File: config.mk
export PLATFORM = asap7
export DESIGN_NAME = range_window_ctrl
export DESIGN_NICKNAME = d
export VERILOG_FILES = /design/src/rtl/range_window_ctrl.sv
export SDC_FILE = /design/constraint.sdc
export NUM_CORES = 1
export LEC_CHECK = 0
export BUFFER_PORTS_ARGS = -buffer_cell BUFx2_ASAP7_75t_R
export CAP_MARGIN = 10
export CORE_MARGIN = 1
export CORE_UTILIZATION = 53
export CORNER = BC
export DETAILED_ROUTE_END_ITERATION = 16
export PLACE_DENSITY_LB_ADDON = 0.12
export REMOVE_ABC_BUFFERS = 1
export SYNTH_ARGS = -nofsm -noshare
export SYNTH_HDL_FRONTEND = slang
export SYNTH_SLANG_ARGS = --single-unit
File: constraint.sdc
# times in ps, capacitances in fF
create_clock -name i_clock -period 224 [get_ports i_clock]
set_input_delay 22.4 -clock i_clock [delete_from_list [all_inputs] [get_ports i_clock]]
set_output_delay 22.4 -clock i_clock [all_outputs]
set_load 0.5 [all_outputs]
File: src/rtl/range_window_ctrl.sv
// Purpose: sequences one min/max range-finder window (go, samples, finish) and holds the captured range.
// Latency: result_valid rises 2 edges after the last sample transfer; a 1-sample window adds the PRIME cycle.
// Backpressure: sample_ready only in ARM/ACCUM; result is held in DONE until result_ready.
module range_window_ctrl #(
    parameter int WIDTH = 10,
    parameter int LEN_W = 8
) (
    input  logic             i_clock,
    input  logic             i_reset_n,
    input  logic             i_start,
    input  logic [LEN_W-1:0] i_window_len,
    input  logic             i_abort,
    input  logic             i_sample_valid,
    input  logic [WIDTH-1:0] i_sample_data,
    output logic             o_sample_ready,
    output logic [WIDTH-1:0] o_rf_data,
    output logic             o_rf_go,
    output logic             o_rf_finish,
    input  logic [WIDTH-1:0] i_rf_range,
    input  logic             i_rf_error,
    output logic             o_result_valid,
    input  logic             i_result_ready,
    output logic [WIDTH-1:0] o_result_range,
    output logic             o_result_err,
    output logic             o_busy,
    output logic             o_cfg_err
);

    typedef enum logic [2:0] {
        S_IDLE    = 3'd0,
        S_ARM     = 3'd1,
        S_PRIME   = 3'd2,
        S_ACCUM   = 3'd3,
        S_FINISH  = 3'd4,
        S_CAPTURE = 3'd5,
        S_DONE    = 3'd6,
        S_DRAIN   = 3'd7
    } state_t;

    state_t             r_state;
    state_t             w_next_state;
    logic [LEN_W-1:0]   r_rem;
    logic [LEN_W-1:0]   w_next_rem;
    logic               w_load;
    logic               w_cfg_err;
    logic               w_sample_ready;
    logic               w_xfer;
    logic [WIDTH-1:0]   r_rf_data;
    logic               r_rf_go;
    logic               r_rf_finish;
    logic [WIDTH-1:0]   r_result_range;
    logic               r_result_err;
    logic               r_cfg_err;

    assign w_sample_ready = (r_state == S_ARM) || (r_state == S_ACCUM);
    assign w_xfer         = i_sample_valid && w_sample_ready;

    // Next-state, remaining-count and sample-load decode; abort beats a coincident transfer.
    always_comb begin
        w_next_state = r_state;
        w_next_rem   = r_rem;
        w_load       = 1'b0;
        w_cfg_err    = 1'b0;
        case (r_state)
            S_IDLE: begin
                if (i_start) begin
                    if (i_window_len != '0) begin
                        w_next_rem   = i_window_len;
                        w_next_state = S_ARM;
                    end else begin
                        w_cfg_err = 1'b1;
                    end
                end
            end
            S_ARM: begin
                if (i_abort) begin
                    // Datapath never saw go, so leave without a finish pulse.
                    w_next_state = S_IDLE;
                end else if (w_xfer) begin
                    w_load       = 1'b1;
                    w_next_rem   = r_rem - LEN_W'(1);
                    w_next_state = S_PRIME;
                end
            end
            S_PRIME: begin
                w_next_state = (r_rem == '0) ? S_FINISH : S_ACCUM;
            end
            S_ACCUM: begin
                if (i_abort) begin
                    w_next_state = S_DRAIN;
                end else if (w_xfer) begin
                    w_load     = 1'b1;
                    w_next_rem = r_rem - LEN_W'(1);
                    if (r_rem == LEN_W'(1)) begin
                        w_next_state = S_FINISH;
                    end
                end
            end
            S_FINISH:  w_next_state = S_CAPTURE;
            S_CAPTURE: w_next_state = S_DONE;
            S_DONE: begin
                if (i_result_ready) begin
                    w_next_state = S_IDLE;
                end
            end
            S_DRAIN:   w_next_state = S_IDLE;
            default:   w_next_state = S_IDLE;
        endcase
    end

    // State and remaining-sample counter.
    always_ff @(posedge i_clock or negedge i_reset_n) begin
        if (!i_reset_n) begin
            r_state <= S_IDLE;
            r_rem   <= '0;
        end else begin
            r_state <= w_next_state;
            r_rem   <= w_next_rem;
        end
    end

    // Datapath pins registered so go/finish line up exactly with PRIME and FINISH/DRAIN.
    always_ff @(posedge i_clock or negedge i_reset_n) begin
        if (!i_reset_n) begin
            r_rf_data   <= '0;
            r_rf_go     <= 1'b0;
            r_rf_finish <= 1'b0;
        end else begin
            if (w_load) begin
                r_rf_data <= i_sample_data;
            end
            r_rf_go     <= (w_next_state == S_PRIME);
            r_rf_finish <= (w_next_state == S_FINISH) || (w_next_state == S_DRAIN);
        end
    end

    // Result capture one cycle after finish, plus the config-error pulse.
    always_ff @(posedge i_clock or negedge i_reset_n) begin
        if (!i_reset_n) begin
            r_result_range <= '0;
            r_result_err   <= 1'b0;
            r_cfg_err      <= 1'b0;
        end else begin
            if (r_state == S_CAPTURE) begin
                r_result_range <= i_rf_range;
                r_result_err   <= i_rf_error;
            end
            r_cfg_err <= w_cfg_err;
        end
    end

    assign o_sample_ready = w_sample_ready;
    assign o_rf_data      = r_rf_data;
    assign o_rf_go        = r_rf_go;
    assign o_rf_finish    = r_rf_finish;
    assign o_result_valid = (r_state == S_DONE);
    assign o_result_range = r_result_range;
    assign o_result_err   = r_result_err;
    assign o_busy         = (r_state != S_IDLE);
    assign o_cfg_err      = r_cfg_err;

endmodule

==> results.cfg, run 1 <==
[outcome]
status = finished clean

[yosys]
netlist_area_um2 = 27.37
async_flop_share_pct = 100.0
ys_ff_latch = 35
yosysMostFrequentCell = DFFASRHQNx1
netlist_top_cells_count = DFFASRHQNx1 (35), INVx1 (33), AO21x1 (28)
yosysTopAreaCellShare_pct = 48.48
synth_fa_ha_area_share_pct = 0
synthFlopType = DFFASRHQNx1
synth-compound-area-share_pct = 21.79
synth_cell_type_count = 35
ys_warn_count = 1
synth.largest_area_cell = DFFASRHQNx1
synth_simple_gate_area_share_pct = 20.78
ys_seq_area_share_pct = 48.48
netlist_instances = 193
ys_top_cells_by_area = DFFASRHQNx1 (48%), AO21x1 (9.0%), AND2x2 (8.6%), INVx1 (5.3%), AO22x1 (2.4%)
synth_comb_area_leader = compound AO/OA/AOI/OAI gates
syn_area_per_cell_um2 = 0.1418
synth_xor_area_share_pct = 0

[clock_network]
cts_sinks = 35
root_buffer = BUFx2
clkLatencyLatePin_ps = 38
clkTransAtPathRegs_ps = 25
numCtsBuffers = 5
cts_tree = built
h-tree-depth = 2
cts_setup_buffers = 0
clockBufferDepth = 2

[detailed_routing]
dr_wl_m3_um = 258
dr.pass1.iters = 2
vias = 2130
routedLengthm2_um = 183
wirelength_um = 536
dr_wl_m4_um = 65
drt_iter0_drc = 47
wl_per_cell_um = 1.554
ant_nets = 0
drc = 0
routed_via_density = 6.174

[worst_setup_path]
worstReg2RegStart = r_state[0]
start_kind = register
slowest_delay_ps = 73
path_cells = AND3x4 > INVx6 > BUFx2
crit_fanout = 13
cp_slowest_cell = DFFASRHQNx1
ff2ff_setup_slack_ps = 27
path_class = reg2out
critPathRequiredTime_ps = 202
cp.depth = 3
arrival_ps = 182
end_kind = output pin
reg2reg_depth = 4
cpLargestDelayFamily = flip-flops
rr_endpoint = r_rem[2]
crit_buf_inv = 2

[floorplanning]
die_w_um = 9.185
io_pins = 62
die_h_um = 9.185
core_area_um2 = 50.04
rows = 26
die_area_um2 = 84.36
initial_utilization_pct = 54.69

[worst_hold_path]
holdCritStartpoint = i_sample_data[6]
hold_depth = 3
min_path_type = in2reg
whs_endpoint = o_rf_data[6]

[finish]
layout.nets = 327
n_fill_cell = 279
multi_input_area_um2 = 11.65
layout-drive-gt1-share_pct = 42.66
final_cells = 345
antennaDiodeCount = 0
syn2layout_area_growth_pct = 28.98
regArea_um2 = 13.27

[sta]
setup_slack_ps = 19.76
finClkSkew_ps = 3.237
hold_viol = 0
slew_headroom_pct = 63.19
min_period_over_period_pct = 91.18
period_needed_ps = 204.2
tns_ps = 0
rsz0062_at_grt = false
tightestPinTransition_ps = 117.8
fmax_mhz = 4896
slew_violations = 0
setup_violations = 0

[power_and_ir_drop]
power_leakage_nw = 16.94
p_per_area_nw_per_um2 = 35020
ir_drop_v = 0.006832
total_power_mw = 1.236

[global_routing]
grt_overflow = 0
grt_pass1_vias = 2024
grt_max_degree = 36
grt_usage_pct = 8.158
grt_pass1_wl_um = 904

[run]
maxCapViolations = 0

[placement]
dp_cells = 335
place_hpwl_um = 405.9
post-place-ws_ps = 31.50
gp_congestion = 0.5201
io_buffers = 61
[where the power goes]
group | internal, mW | switching (mW)
registers | 0.381 | 0.0916
clock network | 0.0826 | 0.0810
logic | 0.323 | 0.277
total | 0.786 | 0.450
[metal layers]
layer	share of wire (%)	global-route usage, %
M2	34	17.17
M3	48	16.26
M4	12	3.448
M5	5.2	3.053
M6	0	0
M7	0	0
[worst register-to-register path, stage by stage, from the launching register on]
cell         delay (ps)
DFFASRHQNx1          73
AND4x1               40
OAI21x1              22
NAND2x1              24
AO222x2              27
[cell usage in the layout, fill, tap and decap left out, types with 2 or more instances in the layout]
cell | synthesis | final
OR3x1 | 4 | 4
OAI22x1 | 4 | 4
INVx1 | 33 | 33
AO22x1 | 5 | 5
DFFASRHQNx1 | 35 | 35
AO21x1 | 28 | 28
OA21x2 | 6 | 6
AO32x1 | 2 | 2
AOI21x1 | 4 | 4
BUFx2 | 3 | 68
BUFx3 | 2 | 2
OR4x1 | 3 | 3
OR2x2 | 4 | 4
AND3x1 | 5 | 5
OA211x2 | 2 | 2
AND4x1 | 4 | 4
NOR2x1 | 2 | 2
TIEHIx1 | 1 | 35
AND2x2 | 27 | 27
AND4x2 | 3 | 3
[how the worst max path moves through the flow]
stage                     to  slack (ps)       start
floorplan           r_rem[2]          29  r_state[2]
global placement    r_rem[2]          34  r_state[0]
detailed placement  r_rem[2]          32  r_state[0]
CTS                   o_busy          22  r_state[0]
global route          o_busy          14  r_state[0]
finish                o_busy          20  r_state[0]
[logic make-up (layout without fill, tap and decap cells)]
family / count (synthesis) / after routing
AOI/OAI and AO/OA: 56 / 56
buffers and inverters: 43 / 109
DFF: 35 / 35
other: 1 / 35
and+or+nand+nor: 58 / 58
[what timing repair did]
| action | 4_1_cts | 5_1_grt |
|---|---|---|
| endpoints found under the hold margin | 1 | 2 |
| gates resized for setup | 0 | 0 |
| hold buffers | 1 | 1 |
[layout make-up]
class,count,area share [%]
flip-flops and latches,35,37.59
multi-input cells,114,33.00
repair buffers,65,13.51
inverters,36,4.874
tie cells,35,4.337
well taps,52,4.296
clock buffers,7,2.189
clock inverters,1,0.2065
[sequential cells by signal, summed over array words and instances (netlist names)]
signal / cells
o_result_range: 10
o_result_err: 1
o_rf_go: 1
o_rf_finish: 1
r_rem: 8
r_state: 3
o_rf_data: 10
o_cfg_err: 1
[stage by stage]
stage               utilization, %  area (um^2)  hold WS, ps
finish                       70.54        35.30        5.158
global route                 70.54        35.30        2.223
CTS                          70.40        35.23        1.411
detailed placement           68.56        34.31        39.22
global placement             68.56        34.31        39.28
floorplan                        -        28.17        5.497
(Power assumes the default switching activity.)
==> run 2, diff against run 1 <==
CORE_UTILIZATION = 45   (was 53)
CTS_CLUSTER_SIZE = 40   (was default)
==> run 2 against run 1 <==
  * Flip-flop and latch count is the same
  * Register-to-register slack gained 7 ps
  * Core utilization shrank 10 points
  * Global-route usage shrank 0.80 points
  * Total power shrank 0.44%
  * Non-clock buffer count shrank 1
  * Maximum frequency grew 4.0%
  * Critical path depth is the same
  * Combinational power grew 0.8%
  * First-iteration DRC count shrank 13%
  * Sequential share of layout area is essentially flat
  * Largest power group unchanged
  * Highest routed layer unchanged
==> results.cfg, run 2 (synthesis gave the netlist of run 1 again) <==
[worst_hold_path]
min_path_type = in2async

[placement]
dp_cells = 339
gp_congestion = 0.5055
io_buffers = 61
place_hpwl_um = 410.7
post_dp_cell_area_um2 = 34.42

[worst_setup_path]
slowest_delay_ps = 65
critPathRequiredTime_ps = 202
crit_path_start = r_state[1]
rr_endpoint = o_rf_finish
ff2ff_setup_slack_ps = 34
crit_fanout = 13
path_cells = AND3x4 > INVx6 > BUFx2
cp_slowest_cell = DFFASRHQNx1
worstReg2RegStart = r_rem[3]
arrival_ps = 174
path_class = reg2out
end_kind = output pin
start_kind = register
reg2reg_depth = 4

[floorplanning]
initial_utilization_pct = 46.88
die_area_um2 = 96.00
core_area_um2 = 58.38
die_h_um = 9.798
rows = 28
die_w_um = 9.798
io_pins = 62

[finish]
final_common_cell = BUFx2
fin_area_um2 = 35.27
mostFrequentLayoutCells = BUFx2 (67), DFFASRHQNx1 (35), TIEHIx1 (35), INVx1 (33), AO21x1 (28)
layout-drive-gt1-share_pct = 42.27
layout.nets = 326
final_util_pct = 60.41
syn2layout_area_growth_pct = 28.87
antennaDiodeCount = 0
final_cells = 347

[clock_network]
cts_setup_buffers = 0
root_buffer = BUFx2
clockBufferDepth = 2
h-tree-depth = 2
cts_sinks = 35
clkLatencyLatePin_ps = 38
post_cts_resized = 0
numCtsBuffers = 5
cts_tree = built
clkTransAtPathRegs_ps = 22

[power_and_ir_drop]
p_per_area_nw_per_um2 = 34900
p_int_mw = 0.7831
power_leakage_nw = 16.83
switching_share_pct = 36.37
power.share.clock_pct = 12.7
ir_drop_v = 0.007295
combPwrFrac_pct = 49.2
power.switching_mw = 0.4477
power_frac_seq_pct = 38.1

[global_routing]
grt.busiest_layer = M2
grt_overflow = 0
grt_usage_pct = 7.357
grt_pass1_wl_um = 921
use_m2_pct = 17.67
gr-usage-m4_pct = 2.472
grt_pass1_vias = 2042
grt_max_degree = 36
grt_use_m3_pct = 12.75

[sta]
hold_viol = 0
fmax_mhz = 5092
finClkSkew_ps = 3.405
tns_ps = 0
slew_violations = 0
rsz0062_at_grt = false
period_needed_ps = 196.4
min_period_over_period_pct = 87.67
tightestPinTransition_ps = 115.6
setup_violations = 0
slew_headroom_pct = 63.87

[detailed_routing]
dr.pass1.iters = 3
drt_iter0_drc = 41
ant_nets = 0
drc = 0
wl_per_cell_um = 1.602
routed_via_density = 6.012
vias = 2086
wirelength_um = 556

[outcome]
status = finished clean

[run]
maxCapViolations = 0
==> run 2: what timing repair did <==
action                                  4_1_cts  5_1_grt
endpoints found under the hold margin         1        0
endpoints found under the setup margin        0        0
hold buffers                                  1        0
==> run 2: power by group through the flow <==
stage                     Clock (mW)  Sequential, mW  Combinational, mW
after detailed placement           0           0.475              0.604
after global routing           0.165           0.475              0.637
after global placement             0           0.474              0.602
after CTS                      0.159           0.468              0.607
final                          0.157           0.468              0.605
after floorplan                    0           0.473              0.438
==> run 2: per-layer routing <==
| layer | wire [um] | up-vias |
|---|---|---|
| M7 | 0 | - |
| M1 | - | 808 |
| M6 | 0 | 0 |
| M3 | 238 | 141 |
| M5 | 37 | 0 |
| M4 | 52 | 41 |
| M2 | 227 | 1096 |
==> run 2: per-stage QoR <==
stage | total power [mW] | worst slack (ps) | hold WS, ps
2_1_floorplan | 0.9108 | 28.79 | 5.497
5_1_grt | 1.277 | 22.23 | 3.378
3_5_place_dp | 1.079 | 38.18 | 40.00
4_1_cts | 1.233 | 27.46 | 2.967
6_report | 1.231 | 27.63 | 0.9748
3_3_place_gp | 1.076 | 40.29 | 39.57
==> run 2: how the worst max path moves through the flow <==
stage,end,slack (ps),cells after the start
5_1_grt,o_busy,22,3
2_1_floorplan,r_rem[2],29,4
4_1_cts,o_busy,27,3
3_3_place_gp,o_rf_finish,40,4
3_5_place_dp,r_rem[0],38,5
6_report,o_busy,28,3
==> run 2: area by class of cell <==
type                    count  area, um^2
well taps                  56       1.633
inverters                  36       1.720
flip-flops and latches     35       13.27
multi-input cells         114       11.65
tie cells                  35       1.531
fillers                   331       23.11
repair buffers             64       4.695
clock buffers               7      0.7727
==> run 2: critical path, delay by kind of cell, from the launching register on <==
kind | cells | cell delay, ps
buffers and inverters | 2 | 26
AND/OR/NAND/NOR | 1 | 43
flip-flops | 1 | 65
==> run 3, diff against run 2 <==
--- a/config.mk
+++ b/config.mk
@@ -10,3 +10,3 @@
 export CORE_MARGIN = 1
-export CORE_UTILIZATION = 45
+export CORE_UTILIZATION = 48
 export CORNER = BC
==> constraint.sdc (replaced) <==
# times in ps, capacitances in fF
create_clock -name i_clock -period 180 [get_ports i_clock]
set_input_delay 9 -clock i_clock [delete_from_list [all_inputs] [get_ports i_clock]]
set_output_delay 9 -clock i_clock [all_outputs]
set_load 0.5 [all_outputs]
==> run 3 against run 2 <==
  * Total power up 28%
  * Cell area up 9.2%
  * Register-to-register slack worse by 26 ps
  * Routed wire length up 6.1%
  * Non-clock buffer count up 44
  * Clock skew down 0.44 ps
  * Largest power group unchanged
==> results.cfg, run 3 (synthesis gave the netlist of run 1 again) <==
[clock_network]
clockBufferDepth = 2
numCtsBuffers = 5
cts_setup_buffers = 0
clkTransAtPathRegs_ps = 23
h-tree-depth = 2
post_cts_resized = 0
cts_tree = built
cts_sinks = 35
root_buffer = BUFx2
clkLatencyLatePin_ps = 38
cts_hold_buf = 33

[worst_setup_path]
worstReg2RegStart = r_state[0]
slowest_delay_ps = 51
cp.depth = 5
ff2ff_setup_slack_ps = 8
cpLargestDelayFamily = simple AND/OR/NAND/NOR gates
path_cells = BUFx6f > INVx5 > AND4x2 > AND2x2 > AO21x1
critPathRequiredTime_ps = 205
crit_path_start = r_state[0]
reg2reg_depth = 5
arrival_ps = 197
cp_slowest_cell = DFFASRHQNx1
end_kind = register
path_class = reg2reg
start_kind = register
rr_endpoint = o_rf_data[4]
crit_buf_inv = 2
crit_path_end = o_rf_data[4]
crit_fanout = 15

[detailed_routing]
dr_wl_m3_um = 276
wirelength_um = 590
wl_per_cell_um = 1.517
ant_nets = 0
routedLengthm2_um = 211
vias = 2268
drc = 0
drt_iter0_drc = 37
dr.pass1.iters = 4
dr_wl_m4_um = 73
routed_via_density = 5.830

[power_and_ir_drop]
power_leakage_nw = 19.21
ir_drop_v = 0.007001
p_per_area_nw_per_um2 = 40970
total_power_mw = 1.578

[placement]
post_dp_cell_area_um2 = 35.59
io_buffers = 61
post-place-ws_ps = 13.32
gp_congestion = 0.5316
place_hpwl_um = 430.4

[worst_hold_path]
hold_depth = 4
min_path_type = in2reg

[finish]
layout.nets = 370
layout-drive-gt1-share_pct = 49.85
fin_area_um2 = 38.51
syn2layout_area_growth_pct = 40.70
antennaDiodeCount = 0
final_common_cell = BUFx2
n_fill_cell = 321
mostFrequentLayoutCells = BUFx2 (100), DFFASRHQNx1 (35), TIEHIx1 (35), INVx1 (33), AO21x1 (28)

[sta]
hold_viol = 0
min_period_over_period_pct = 95.37
setup_violations = 0
rsz0062_at_grt = false
finClkSkew_ps = 2.963
setup_slack_ps = 8.343
fmax_mhz = 5826
slew_headroom_pct = 64.19
tightestPinTransition_ps = 114.6
slew_violations = 0
period_needed_ps = 171.7

[global_routing]
grt_pass1_wl_um = 966
grt_max_degree = 35
grt_pass1_vias = 2218
grt_usage_pct = 8.379
grt_overflow = 0

[floorplanning]
die_area_um2 = 91.20
initial_utilization_pct = 50.01
rows = 27
die_h_um = 9.550
die_w_um = 9.550
io_pins = 62
core_area_um2 = 54.72

[run]
maxCapViolations = 0

[outcome]
status = finished clean
==> run 3: final cells by class <==
cell class                      instances  area (um^2)  area share, %
Clock buffer                            6       0.4374          1.136
Clock inverter                          1      0.07290         0.1893
Inverter                               36        1.720          4.468
Multi-Input combinational cell        114        11.65          30.25
Sequential cell                        35        13.27          34.46
Tap cell                               54        1.575          4.089
Tie cell                               35        1.531          3.976
Timing Repair Buffer                  108        8.252          21.43
==> run 3: stage by stage <==
stage / TNS (ps) / util (%) / hold WS [ps] / cells
after CTS: 0 / 70.37 / 0.5091 / 389
after global placement: 0 / 65.04 / 25.74 / 349
after detailed placement: 0 / 65.04 / 25.90 / 349
final: 0 / 70.37 / 1.380 / 389
after global routing: 0 / 70.37 / 0.1190 / 389
after floorplan: -58.91 / - / -7.904 / 220
==> run 3: worst register-to-register path, stage delays in order, from the launching register on <==
cell and delay [ps]:
DFFASRHQNx1 51, BUFx6f 21, INVx5 9, AND4x2 44, AND2x2 25, AO21x1 11
==> run 3: worst min-delay path by stage <==
stage	start	end	slack, ps
6_report	i_result_ready	r_state[1]	1
5_1_grt	i_result_ready	r_state[1]	0.1
4_1_cts	i_result_ready	r_state[1]	0.5
3_5_place_dp	i_window_len[3]	r_rem[3]	26
3_3_place_gp	i_window_len[3]	r_rem[3]	26
2_1_floorplan	i_reset_n	o_cfg_err	-8
==> run 3: power by group <==
part / leakage [nW] / switching (mW) / internal [mW] / total (mW)
Combinational: 14.9 / 0.413 / 0.479 / 0.892
Clock: 0.310 / 0.0954 / 0.0476 / 0.143
Sequential: 3.96 / 0.0692 / 0.473 / 0.543
==> run 3: per-layer routing <==
layer	vias to the layer above	track usage, %	share of wire [%]
M2	1189	17.84	36
M5	0	2.879	4.7
M4	33	3.950	12
M1	896	-	-
M3	150	16.44	47
M6	0	0	0
M7	-	0	0
